`config.mk`:
```
export PLATFORM = ihp-sg13g2
export DESIGN_NAME = elevator_scheduler
export DESIGN_NICKNAME = d
export VERILOG_FILES = /design/src/rtl/elevator_scheduler.sv
export SDC_FILE = /design/constraint.sdc
export NUM_CORES = 1
export LEC_CHECK = 0
export BUFFER_PORTS_ARGS = -buffer_cell sg13g2_buf_1
export CAP_MARGIN = 10
export CORE_MARGIN = 30
export CORE_UTILIZATION = 45
export DETAILED_ROUTE_END_ITERATION = 6
export HOLD_SLACK_MARGIN = 0.03
export PLACE_DENSITY = 0.78
export SLEW_MARGIN = 20
export SYNTH_ARGS = -nofsm -noshare
export SYNTH_HDL_FRONTEND = slang
export SYNTH_SLANG_ARGS = --single-unit
```
`constraint.sdc`:
```
create_clock -name CLK -period 1.84 [get_ports CLK]
set_input_delay 0.368 -clock CLK [delete_from_list [all_inputs] [get_ports CLK]]
set_output_delay 0.368 -clock CLK [all_outputs]
set_load 0.02 [all_outputs]
```
`src/rtl/elevator_scheduler.sv`:
```
// elevator_scheduler: three-floor elevator controller with scan (elevator-algorithm) scheduling
module elevator_scheduler #(
    parameter int DOOR_TICKS   = 4,
    parameter int TRAVEL_TICKS = 8
) (
    input  logic       CLK,
    input  logic       RST,
    input  logic       tick,
    input  logic [2:0] interior_panel,
    input  logic [2:0] exterior_panel,
    output logic [1:0] engine,
    output logic [2:0] doors,
    output logic [1:0] current_floor,
    output logic       direction,
    output logic [2:0] requests,
    output logic       busy
);
    typedef enum logic [1:0] {S_IDLE = 2'd0, S_OPEN = 2'd1, S_MOVE = 2'd2} state_t;
    state_t     r_state, w_state_n;
    logic [1:0] r_floor, w_floor_n, w_arr_floor;
    logic       r_dir, w_dir_n;
    logic [2:0] r_req, w_clr;
    logic [3:0] r_door, w_door_n, r_trav, w_trav_n;
    logic [1:0] r_engine;
    logic [2:0] r_doors;
    logic       r_busy;
    logic [2:0] w_press, w_here, w_new, w_pend, w_above, w_below, w_arr_mask;
    logic       w_stay, w_hit_here, w_ahead, w_arr_hit, w_eval;

    assign w_press     = interior_panel | exterior_panel;
    assign w_here      = 3'b001 << r_floor;
    assign w_stay      = r_state != S_MOVE;
    assign w_hit_here  = w_stay && |(w_press & w_here);
    assign w_new       = w_press & ~(w_stay ? w_here : 3'b000);
    assign w_pend      = r_req | w_new;
    assign w_above     = 3'b110 << r_floor;
    assign w_below     = ~(w_above | w_here);
    assign w_ahead     = |(w_pend & (r_dir ? w_above : w_below));
    assign w_arr_floor = r_dir ? r_floor + 2'd1 : r_floor - 2'd1;
    assign w_arr_mask  = 3'b001 << w_arr_floor;
    assign w_arr_hit   = |(w_pend & w_arr_mask) || w_arr_floor == (r_dir ? 2'd2 : 2'd0);

    assign engine        = r_engine;
    assign doors         = r_doors;
    assign current_floor = r_floor;
    assign direction     = r_dir;
    assign requests      = r_req;
    assign busy          = r_busy;

    // Next-state: timers advance on tick; IDLE and door expiry share the scan decision
    always_comb begin
        w_state_n = r_state;
        w_floor_n = r_floor;
        w_dir_n   = r_dir;
        w_door_n  = r_door;
        w_trav_n  = r_trav;
        w_clr     = 3'b000;
        w_eval    = 1'b0;
        if (r_state == S_IDLE) begin
            w_eval = 1'b1;
        end else if (r_state == S_OPEN) begin
            if (w_hit_here) begin
                w_door_n = 4'(DOOR_TICKS);
            end else if (tick) begin
                w_door_n = r_door <= 4'd1 ? 4'd0 : r_door - 4'd1;
                w_eval   = r_door <= 4'd1;
            end
        end else if (tick) begin
            if (r_trav <= 4'd1) begin
                w_floor_n = w_arr_floor;
                w_state_n = w_arr_hit ? S_OPEN : S_MOVE;
                w_door_n  = w_arr_hit ? 4'(DOOR_TICKS) : r_door;
                w_trav_n  = w_arr_hit ? 4'd0 : 4'(TRAVEL_TICKS);
                w_clr     = w_arr_hit ? w_arr_mask : 3'b000;
            end else begin
                w_trav_n = r_trav - 4'd1;
            end
        end
        if (w_eval) begin
            if (w_hit_here || |(w_pend & w_here)) begin
                w_state_n = S_OPEN;
                w_door_n  = 4'(DOOR_TICKS);
                w_clr     = w_here;
            end else if (|w_pend) begin
                w_state_n = S_MOVE;
                w_dir_n   = w_ahead ? r_dir : ~r_dir;
                w_trav_n  = 4'(TRAVEL_TICKS);
            end else begin
                w_state_n = S_IDLE;
            end
        end
    end

    // State, request latch and registered outputs; reset overrides everything
    always_ff @(posedge CLK) begin
        if (RST) begin
            r_state  <= S_IDLE;
            r_floor  <= 2'd0;
            r_dir    <= 1'b1;
            r_req    <= 3'b000;
            r_door   <= 4'd0;
            r_trav   <= 4'd0;
            r_engine <= 2'b00;
            r_doors  <= 3'b000;
            r_busy   <= 1'b0;
        end else begin
            r_state  <= w_state_n;
            r_floor  <= w_floor_n;
            r_dir    <= w_dir_n;
            r_req    <= (r_req | w_new) & ~w_clr;
            r_door   <= w_door_n;
            r_trav   <= w_trav_n;
            r_engine <= w_state_n == S_MOVE ? {1'b1, ~w_dir_n} : 2'b00;
            r_doors  <= w_state_n == S_OPEN ? 3'b001 << w_floor_n : 3'b000;
            r_busy   <= w_state_n != S_IDLE;
        end
    end
endmodule
```
== Word level (Yosys, flattened, before mapping) ==
Cells that the tools add are included.
Operators by class
  add/subtract/negate cells: 4
  $mul: 0
  div/mod/pow operators: 0
  $lt $le $gt $ge: 2
  equal/unequal tests: 5
  shifts and indexed selects: 4
  mux-type cells: 50
  bitwise gates (word level): 16
  reduce and logical (&&, ||, !) cells: 12
Operators with widths (count)
  4-bit 2-to-1 mux: 18
  2-bit 2-to-1 mux: 15
  3-bit 2-to-1 mux: 9
  3-bit bitwise AND: 6
  3-bit OR reduction: 5
  3-bit inverter: 3
  3-bit bitwise OR: 3
  1-bit by 2-bit left shift with 3-bit output, first input constant: 3
  4-bit by 1-bit less-or-equal comparator with 1-bit output, second input constant: 2
  1-bit 2-to-1 mux: 8
  4-bit by 1-bit subtractor with 4-bit output, second input constant: 2
  2-bit by 1-bit equality test with 1-bit output, second input constant: 2
  1-bit inverter: 4
  2-bit OR reduction: 2
  3-bit by 2-bit left shift with 3-bit output, first input constant: 1
  2-bit by 1-bit adder with 2-bit output, second input constant: 1
  2-bit equality test: 1
  2-bit equality test, second input constant: 1
  2-bit logical NOT: 1
  1-bit logical OR: 2
  2-bit != test, second input constant: 1
  2-bit nonzero test: 1
  2-bit by 1-bit subtractor with 2-bit output, second input constant: 1
  1-bit logical AND: 1
Storage, ports and cells
  flip-flop bits (word level): 22
  bits in latches: 0
  bits in writable memories: 0
  ROM bits: 0
  input port bits: 9
  output and inout bits: 12
  word-level logic and storage cells: 103
  memories: 0

== Logic depth before layout (Yosys ltp) ==
Gate-level depths: netlist of run 1.
  word-level depth: 17
  depth in mapped cells: 8

== Worst setup path after synthesis of run 1 ==
No wires, ideal clock.
  kind: input -> register
  start: in tick
  end: reg r_engine[0], in the netlist engine[0]
  library setup time: 0.126 ns
  arrival time: 1.199 ns
  required time: 1.714 ns
  path slack: 0.515 ns
  stages on the path: 7
  path buffers: 1
  cell sequence: inv_1 > nor4_2 > nand3_1 > a221oi_1 > buf_4 > nand3b_1 > a21oi_1
On the way
  cells in the longest elaborated chain, start to end: 8
  elaborated cells on any way between the ends: 13
RTL lines
  start: declaration: line 8  | input logic tick,
  1-bit 2-to-1 mux: line 64  | end else if (tick) begin
  1-bit 2-to-1 mux: line 62  | if (w_hit_here) begin
  1-bit 2-to-1 mux: line 61  | end else if (r_state == S_OPEN) begin
  1-bit 2-to-1 mux: line 59  | if (r_state == S_IDLE) begin
  2-bit 2-to-1 mux: line 79  | if (w_eval) begin
  2-bit equality test: line 113  | r_engine <= w_state_n == S_MOVE ? {1'b1, ~w_dir_n} : 2'b00;
  1-bit inverter (no source line)
  2-bit OR reduction (no source line)
  end signal: assignment: line 113
  end: declaration: line 24  | logic [1:0] r_engine;
Parallel ways exist; a longest one is shown, timed or not.
A chain may end at the register's enable or synchronous reset.

== Final worst setup path of run 1 ==
  start: reg r_floor[0], in the netlist current_floor[0]
  end: reg r_trav[1]
On the way
  cells in the longest elaborated chain, start to end: 10
  elaborated cells on any way between the ends: 18
RTL lines
  start: declaration: line 20  | logic [1:0] r_floor, w_floor_n, w_arr_floor;
  start signal: assignment: line 108  | r_floor <= w_floor_n;
  1-bit by 2-bit left shift with 3-bit output (*): line 31  | assign w_here = 3'b001 << r_floor;
  3-bit 2-to-1 mux: line 34  | assign w_new = w_press & ~(w_stay ? w_here : 3'b000);
  3-bit inverter: line 34
  3-bit bitwise AND: line 34
  3-bit bitwise OR: line 35  | assign w_pend = r_req | w_new;
  3-bit bitwise AND: line 80  | if (w_hit_here || |(w_pend & w_here)) begin
  3-bit OR reduction: line 80
  1-bit logical OR: line 80
  4-bit 2-to-1 mux: line 80
  4-bit 2-to-1 mux (*): line 79
  end signal: assignment: line 112  | r_trav <= w_trav_n;
  end: declaration: line 23  | logic [3:0] r_door, w_door_n, r_trav, w_trav_n;
Every way passes the cells marked *; elsewhere a longest branch is shown, timed or not.

==> out/qor.csv, run 1 <==
metric;value;unit
status;complete, no violations;
vdd_drop_max;2.40;mV
cts_tree;done;
numCtsBuffers;5;
timing.final.ws_setup;0.336;ns
vias;1269;
start_util;46.9;%
io_pins;21;
clkTransAtPathRegs;0.05;ns
grt_pass1_vias;1252;
crit_path_cell_trace;buf_1, nor2b_2, a22oi_1, nand3_1, a221oi_1, buf_1, buf_1, nor3_2, and2_1;
routed-wl-metal4;177;µm
drive_gt1_share;4.57;%
path_max_fanout;6;
min_period;1.50;ns
setup_viol;0;
cts_sinks;22;
end_kind;register;
fin_crit_sh;81.7;%
dp.final_hpwl;3.65;mm
area_growth;14.6;%
dr_wl_metal3;1.88;mm
num_tap_cells;0;
nets;228;
gp_congestion;0.463;
synth_top_area_share;43.3;%
r2r_start;current_floor[0];
critPathLaunch;current_floor[0];
rsz0062_at_grt;no;
metal2Wirelength;2.48;mm
synth_area;2490;µm²
maxUsedRoutingLayer;Metal4;
clock.fmax;665;MHz
ctsResizeCount;0;
cpPeakStageDelay;0.21;ns
grt_max_degree;9;
rows;19;
postSynthCellCount;167;
maxSlewHeadroom;90.2;%
drv_slew;0;
hp-class;reg2reg;
mostFrequentLayoutCells;buf_1, dfrbpq_1, tiehi, nor2_1, a21oi_1;
seq_area_frac_synth;43.3;%
drc;0;
grtUsageTotal;3.64;%
synth_comb_area_leader;simple AND/OR/NAND/NOR gates;
cpMostUsedCell;buf_1;
ys_top_cells_by_area;dfrbpq_1, a21oi_1, nor2_1;
dieArea;18100;µm²
synthFlopType;dfrbpq_1;
stdcell_count;219;
whs_path_depth;2;
synth_compound_area_share;17.6;%
firstDrtPassIters;4;
reg2reg_depth;9;
overflow;0;
drv_fanout;0;
die-width;134;µm
diodes;0;
synthMuxAreaShare;0;%
drtIter0Drc;104;
drt_wl_total;4.54;mm
cts_setup_buffers;0;
core;5310;µm²
synth_xor_area_share;2.92;%
final_common_cell;buf_1;
synth_top_area_cell;dfrbpq_1;
critPathArrivalTime;1.59;ns
route.antenna.remaining_nets;0;
whs;0.308;ns
fin_util;53.7;%
start_kind;register;
antenna_found_initial;0;
timing_hold_violations_final;0;
syn_avg_cell_area;14.9;µm²
crit-reg2reg-capture;r_trav[1];
cts_max_level;2;
r2r_setup_slack;0.34;ns
routedWlPerCell;20.7;µm
leakage;160;nW
ys_seq_elements;22;
io_buffers;20;
dp.cells;212;
fp.dieH;134;µm
cts_root_buffer;buf_4;
vias_per_cell;5.79;
finalSetupTns;0;ns
clock_path_buffers;2;
grt_pass1_wl;7.32;mm
preCtsSetupSlack;0.146;ns
synth-simple-area-share;30.5;%
yosys_warnings;1;
fin_worst_skew;0.00934;ns
powerDensity;371;nW/µm²
postCtsHoldBufs;0;
max-cap-violations;0;
synth.distinct_cells;30;
cp_slowest_cell;dfrbpq_1;
worstMarginPinSlew;0.245;ns
insertion_delay;0.19;ns
crit_type;reg2reg;
required;1.92;ns
endpoint;r_trav[1];
worst min path at each step:
stage | startpoint | to | slack [ns]
floorplan | r_door[3] | r_door[3] | 0.27
global route | r_door[3] | r_door[3] | 0.33
detailed placement | r_door[3] | r_door[3] | 0.30
CTS | r_door[3] | r_door[3] | 0.31
global placement | r_door[3] | r_door[3] | 0.29
finish | r_door[3] | r_door[3] | 0.31
power breakdown:
group	internal, mW	switching (mW)	total, mW
Combinational	0.0585	0.0915	0.150
Clock	0.103	0.107	0.211
Sequential	0.680	0.0169	0.697
Total	0.842	0.216	1.06
metal layers:
layer / track usage, % / vias to the layer above
Metal4: 0 / 0
Metal5: 0 / -
Metal1: - / 685
Metal3: 5.46 / 36
Metal2: 9.59 / 548
final cells by class:
class / instances / area (µm²)
clock buffers: 5 / 72.6
inverters: 9 / 49.0
tie cells: 22 / 160
clock inverters: 2 / 10.9
flip-flops and latches: 22 / 1080
multi-input cells: 130 / 1270
fillers: 327 / 2460
repair buffers: 29 / 210
sequential cells by signal, indices dropped and copies added (netlist names):
name           flops
requests           3
engine             2
current_floor      2
direction          1
doors              3
r_trav             4
busy               1
r_door             4
r_state            2
cells by family after synthesis:
logic type | count (synthesis)
simple gates | 82
compound gates | 43
flops | 22
buf+inv | 14
xor+xnor | 5
other cells | 1
per-stage QoR:
stage	power, mW	area [µm²]
floorplan	0.814	2640
global placement	0.854	2770
detailed placement	0.856	2770
CTS	1.07	2850
global route	1.11	2850
finish	1.06	2850
Yosys cell counts (all sizes together) (4+ instances only):
| library cell | instances |
|---|---|
| a21oi | 19 |
| a221oi | 6 |
| a22oi | 5 |
| and2 | 7 |
| buf | 5 |
| dfrbpq | 22 |
| inv | 9 |
| nand2 | 5 |
| nand2b | 10 |
| nand3 | 4 |
| nor2 | 21 |
| nor2b | 9 |
| nor3 | 13 |
| nor4 | 4 |
| o21ai | 11 |
| or2 | 4 |
worst max-delay path: cells and delay by family, from the launching register on:
| family | cells | cell delay (ns) |
|---|---|---|
| buffers and inverters | 3 | 0.45 |
| and+or+nand+nor | 4 | 0.39 |
| AOI/OAI and AO/OA | 2 | 0.33 |
| DFF | 1 | 0.21 |
Note: power is estimated with default switching activity, not from simulation.
==> run 2: changes to the inputs <==
- ABC_AREA: unset -> 1
- PLACE_DENSITY: 0.78 -> 0.8
- clock period: 1.84 -> 1.2 ns (I/O delays scaled with it)
==> out/qor.csv, run 2 <==
metric;value;unit;change
ys_seq_elements;22;;unchanged
seq_area_frac_synth;44.1;%;+0.83 points
drc;0;;unchanged
die-width;134;µm;-0.52%
grt_pass1_wl;8.40;mm;+15%
power_frac_seq;42.6;%;-23 points
timing.final.ws_setup;-0.0567;ns;-0.393 ns
cp_top_family;simple AND/OR/NAND/NOR gates;;
area_growth;36.7;%;
routedWlPerCell;18.9;µm;-9.0%
drv_fanout;0;;unchanged
gp_congestion;0.491;;+6.0%
maxSlewHeadroom;93.1;%;+2.9 points
grtUsageTotal;4.18;%;+0.54 points
syn_avg_cell_area;13.3;µm²;-11%
powerDensity;892;nW/µm²;+140%
core;5240;µm²;-1.3%
synth_top_area_cell;dfrbpq_1;;
metal2Wirelength;2.98;mm;+20%
synthFlopType;dfrbpq_1;;
max-cap-violations;0;;unchanged
final_common_cell;buf_1;;
setup_viol;11;;+11
fin_crit_sh;105;%;+23 points
yosys_warnings;1;;unchanged
drt_wl_total;5.32;mm;+17%
dieArea;17900;µm²;-1.0%
min_period;1.26;ns;-0.247 ns
fillCellCount;270;;-17%
end_kind;register;;
diodes;0;;unchanged
overflow;0;;unchanged
drive_gt1_share;26.2;%;+22 points
antenna_found_initial;0;;unchanged
start_util;46.6;%;-0.28 points
worstMarginPinSlew;0.173;ns;-0.0715 ns
num_tap_cells;0;;unchanged
timing_hold_violations_final;0;;unchanged
cts_sinks;22;;unchanged
grt_max_degree;8;;-1
whs;0.281;ns;-0.0267 ns
crit_type;reg2reg;;
synth_area;2440;µm²;-1.9%
clkTransAtPathRegs;0.05;ns;about the same
hp-class;in2reg;;
dr_wl_metal3;2.00;mm;+6.2%
mostFrequentLayoutCells;buf_1, nand2_2, inv_1, tiehi, dfrbpq_1;;
clock.fmax;796;MHz;+20%
route.antenna.remaining_nets;0;;unchanged
crit_path_cell_trace;buf_2, nor2_2, nand2_2, nand2_2, nand2_2, inv_2, o21ai_1, nor2_2, nand2_2, inv_2, nand3_1, nand2_2, nor2_2;;
insertion_delay;0.19;ns;about the same
io_pins;21;;unchanged
finalSetupTns;-0.367;ns;-0.367 ns
nets;290;;+27%
violations;setup timing;;
vias;1420;;+12%
cts_root_buffer;buf_4;;
cpMostUsedCell;nand2_2;;
firstDrtPassIters;4;;unchanged
drtIter0Drc;58;;-44%
pwr-share-comb;45.9;%;+32 points
path_max_fanout;4;;-2
fin_worst_skew;0.00736;ns;-0.00198 ns
drv_slew;0;;unchanged
io_buffers;20;;unchanged
synth_top_area_share;44.1;%;+0.83 points
p_int;1.91;mW;+130%
cpPeakStageDelay;0.22;ns;about the same
numCtsBuffers;5;;unchanged
postSynthCellCount;184;;+10%
p_sw;1.06;mW;+390%
grt_pass1_vias;1426;;+14%
cts_tree;done;;
clock_path_buffers;2;;unchanged
cts_max_level;2;;unchanged
clkPwrFrac;11.5;%;-8.4 points
dp.final_hpwl;3.81;mm;+4.4%
required;1.28;ns;-0.64 ns
synth_common_cells;nand2_1, inv_1, nor2_1, dfrbpq_1, nand2_2;;
synth.most_common_cell;nand2_1;;
postCtsHoldBufs;0;;unchanged
rsz0062_at_grt;yes;;
routed-wl-metal4;320;µm;+81%
leakage;136;nW;-15%
fp.dieH;134;µm;-0.52%
critPathBufInv;3;;unchanged
cp_slowest_cell;dfrbpq_2;;
vias_per_cell;5.04;;-13%
reg.largest.list;r_door: 4 flops, r_trav: 4 flops;;
critPathArrivalTime;1.34;ns;-0.25 ns
rows;19;;unchanged
synth.distinct_cells;23;;-23%
ys_top_cells_by_area;dfrbpq_1, nand2_1, nor2_1;;
status;complete, but fails checks;;
p_sw_share;35.7;%;+15 points
start_kind;register;;
vdd_drop_max;12.4;mV;+420%
==> run 2: changes by cell type in the layout (fill, tap and decap cells not counted), sizes merged, moves of 4 or more <==
cell,before,now
nand2,5,41
nor2b,9,3
a21oi,19,11
a22oi,5,0
a221oi,6,2
buf,34,76
nor4,4,0
inv,11,33
and2,7,1
nand2b,10,1
nor2,21,31
==> run 2: path summary, 6_finish.rpt <==
| check | start | end | slack (ns) | cells past startpoint |
|---|---|---|---|---|
| hold reg to reg | r_door[3] | r_door[3] | 0.30 | 2 |
| setup reg to reg | current_floor[0] | engine[0] | -0.06 | 13 |
| hold / removal | RST | current_floor[0] | 0.28 | 2 |
| setup / recovery | current_floor[0] | engine[0] | -0.06 | 13 |
==> run 2: metrics by stage <==
step	area (µm²)	util [%]	instances	power (mW)	setup slack, ns
after floorplan	2600	-	205	2.03	0.0143
after global placement	2990	57.0	258	2.38	-0.0610
after detailed placement	2990	57.0	258	2.40	-0.123
after CTS	3230	61.7	278	2.85	-0.0386
after global routing	3340	63.7	282	3.18	-0.178
final	3340	63.7	282	2.98	-0.0567
==> run 2: power groups by stage <==
stage / logic [mW] / registers, mW / clock network [mW]
after global placement: 1.11 / 1.27 / 0
final: 1.37 / 1.27 / 0.342
after global routing: 1.52 / 1.28 / 0.380
after floorplan: 0.700 / 1.33 / 0
after detailed placement: 1.13 / 1.28 / 0
after CTS: 1.23 / 1.26 / 0.351
==> run 2: kinds of logic (layout without fill, tap and decap cells) <==
kind of cell	Yosys count	in the layout	synth area share, %
other	1	22	0.297
DFF	22	22	44.1
buffers and inverters	32	109	7.88
AOI/OAI and AO/OA	25	25	9.73
xor gates and xnor gates	6	6	3.57
and+or+nand+nor	98	98	34.4
==> run 2: area by class of cell <==
| class | instances | area, µm² | share of cell area [%] |
|---|---|---|---|
| Multi-Input combinational cell | 129 | 1280 | 38.4 |
| Clock buffer | 6 | 79.8 | 2.39 |
| Inverter | 31 | 194 | 5.82 |
| Clock inverter | 2 | 10.9 | 0.326 |
| Timing Repair Buffer | 70 | 528 | 15.8 |
| Tie cell | 22 | 160 | 4.78 |
| Sequential cell | 22 | 1080 | 32.4 |
==> run 2: layer usage <==
metal / vias up / GRT usage, % / share of wire (%)
Metal1: 771 / - / -
Metal5: - / 0 / 0.34
Metal2: 592 / 11.4 / 56
Metal3: 54 / 5.87 / 38
Metal4: 3 / 0.129 / 6.0
==> run 2: repair_timing <==
item / CTS / global route
gates resized for setup: 15 / 22
endpoints found under the setup margin: 8 / 20
setup buffers: 12 / 7
pin swaps: 4 / 6
==> run 3: changes to the inputs <==
- PLACE_DENSITY: 0.8 -> 0.78
- clock period: 1.2 -> 1.3 ns (I/O delays scaled with it)
==> out/qor.csv, run 3 (synthesis gave the netlist of run 2 again) <==
metric;value;unit;change
cts_max_level;2;;unchanged
pwr-share-comb;43.7;%;-2.2 points
final_common_cell;buf_1;;
clkTransAtPathRegs;0.04;ns;about the same
dp.final_hpwl;3.74;mm;-1.7%
grt_pass1_wl;7.09;mm;-16%
mostFrequentLayoutCells;buf_1, nand2_2, inv_1, tiehi, nor2_1;;
grt_pass1_vias;1286;;-9.8%
cts_sinks;22;;unchanged
reg.largest.list;r_door: 4 flops, r_trav: 4 flops;;
max-cap-violations;0;;unchanged
numCtsBuffers;5;;unchanged
dieArea;17900;µm²;unchanged
fin_area;3180;µm²;-4.7%
firstDrtPassIters;4;;unchanged
clock_path_buffers;2;;unchanged
drv_slew;0;;unchanged
worstMarginPinSlew;0.180;ns;+0.00660 ns
whs;0.312;ns;+0.0308 ns
vias_per_cell;5.12;;+1.7%
fin_worst_skew;0.00129;ns;-0.00607 ns
regArea;1090;µm²;+0.17%
p_sw_share;35.1;%;-0.65 points
end_kind;register;;
nets;273;;-5.9%
cp_slowest_cell;dfrbpq_2;;
start_kind;register;;
cts_root_buffer;buf_4;;
path_max_fanout;4;;unchanged
fillCellCount;302;;+12%
cpMostUsedCell;nand2_2;;
cp_top_family;simple AND/OR/NAND/NOR gates;;
rsz0062_at_grt;yes;;
crit_type;reg2reg;;
fp.dieH;134;µm;unchanged
insertion_delay;0.19;ns;about the same
crit_path_cell_trace;inv_2, nand2_2, buf_1, nand2_2, nand2_2, nand2_2, nand2_2, o21ai_1, nor2_2, nand2_2, inv_2, nand2_2, nand2_2, nand2_2, nor2_2;;
start_util;46.6;%;unchanged
setup_viol;0;;-11
dp.cells;245;;-5.0%
cpPeakStageDelay;0.20;ns;-0.02 ns
routedWlPerCell;18.9;µm;about the same
place_area;2880;µm²;-3.4%
powerDensity;818;nW/µm²;-8.3%
antenna_found_initial;0;;unchanged
grtUsageTotal;3.56;%;-0.62 points
die-width;134;µm;unchanged
clock.fmax;779;MHz;-2.1%
cts_tree;done;;
clkPwrFrac;11.1;%;-0.4 points
drive_gt1_share;24.6;%;-1.6 points
min_period;1.28;ns;+0.0274 ns
stdcell_count;264;;-6.4%
overflow;0;;unchanged
power_frac_seq;45.2;%;+2.6 points
p_int;1.69;mW;-12%
num_tap_cells;0;;unchanged
fin_crit_sh;98.8;%;-5.9 points
drv_fanout;0;;unchanged
drc;0;;unchanged
vias;1352;;-4.8%
hp-class;reg2reg;;
critPathArrivalTime;1.35;ns;about the same
maxSlewHeadroom;92.8;%;-0.26 points
leakage;140;nW;+2.9%
finalSetupTns;0;ns;+0.367 ns
status;complete, no violations;;
grt_max_degree;9;;+1
io_buffers;20;;unchanged
multi_input_area;1270;µm²;-1.3%
critPathBufInv;3;;unchanged
timing_hold_violations_final;0;;unchanged
area_growth;30.2;%;
diodes;0;;unchanged
drtIter0Drc;43;;-26%
core;5240;µm²;unchanged
route.antenna.remaining_nets;0;;unchanged
required;1.37;ns;+0.09 ns
rows;19;;unchanged
fin_util;60.7;%;-3.0 points
vdd_drop_max;11.2;mV;-9.7%
gp_congestion;0.497;;+1.1%
drt_wl_total;4.98;mm;-6.5%
p_sw;0.914;mW;-14%
io_pins;21;;unchanged
## run 3: cell types whose count changed in the layout (fill, tap and decap cells not counted), sizes merged
cell  change
buf      -18
## run 3: final timing paths
path / start / cells past startpoint / slack [ns] / endpoint
setup reg to reg: r_state[0] / 15 / 0.02 / engine[0]
hold / removal: r_door[3] / 2 / 0.31 / r_door[3]
setup / recovery: r_state[0] / 15 / 0.02 / engine[0]
hold reg to reg: r_door[3] / 2 / 0.31 / r_door[3]
## run 3: power by group through the flow
stage	registers [mW]	logic, mW	clock network, mW
final	1.18	1.14	0.289
after global routing	1.19	1.25	0.325
after CTS	1.17	0.999	0.303
after detailed placement	1.18	0.994	0
after global placement	1.18	0.976	0
after floorplan	1.22	0.647	0
## run 3: what timing repair did
item / 4_1_cts / 5_1_grt
resized for setup: 1 / 30
pin swaps: 0 / 14
hold buffers: 0 / 0
gates cloned: 0 / 0
setup buffers: 0 / 12
setup endpoints to repair: 5 / 18
## run 3: per-layer routing
layer   GRT usage, %  routed length [µm]
Metal3          5.79                1970
Metal4             0                 212
Metal5             0                   0
Metal2          8.75                2800
## run 3: worst register-to-register path: stages (launching register included)
cell	delay (ns)
dfrbpq_2	0.20
inv_2	0.04
nand2_2	0.06
buf_1	0.09
nand2_2	0.05
nand2_2	0.04
nand2_2	0.10
nand2_2	0.05
o21ai_1	0.06
nor2_2	0.12
nand2_2	0.09
inv_2	0.06
nand2_2	0.05
nand2_2	0.05
nand2_2	0.06
nor2_2	0.05
## run 3: cell type report
class | instances | share of cell area, %
Tie cell | 22 | 5.02
Clock buffer | 5 | 2.28
Timing Repair Buffer | 53 | 12.4
Sequential cell | 22 | 34.1
Clock inverter | 2 | 0.342
Multi-Input combinational cell | 129 | 39.8
Inverter | 31 | 5.99
## run 3: through the flow
step / power [mW] / worst slack (ns)
after floorplan: 1.87 / 0.0312
after global placement: 2.16 / -0.0125
after detailed placement: 2.18 / -0.0441
after CTS: 2.47 / 0.0154
after global routing: 2.77 / -0.0880
final: 2.60 / 0.0158
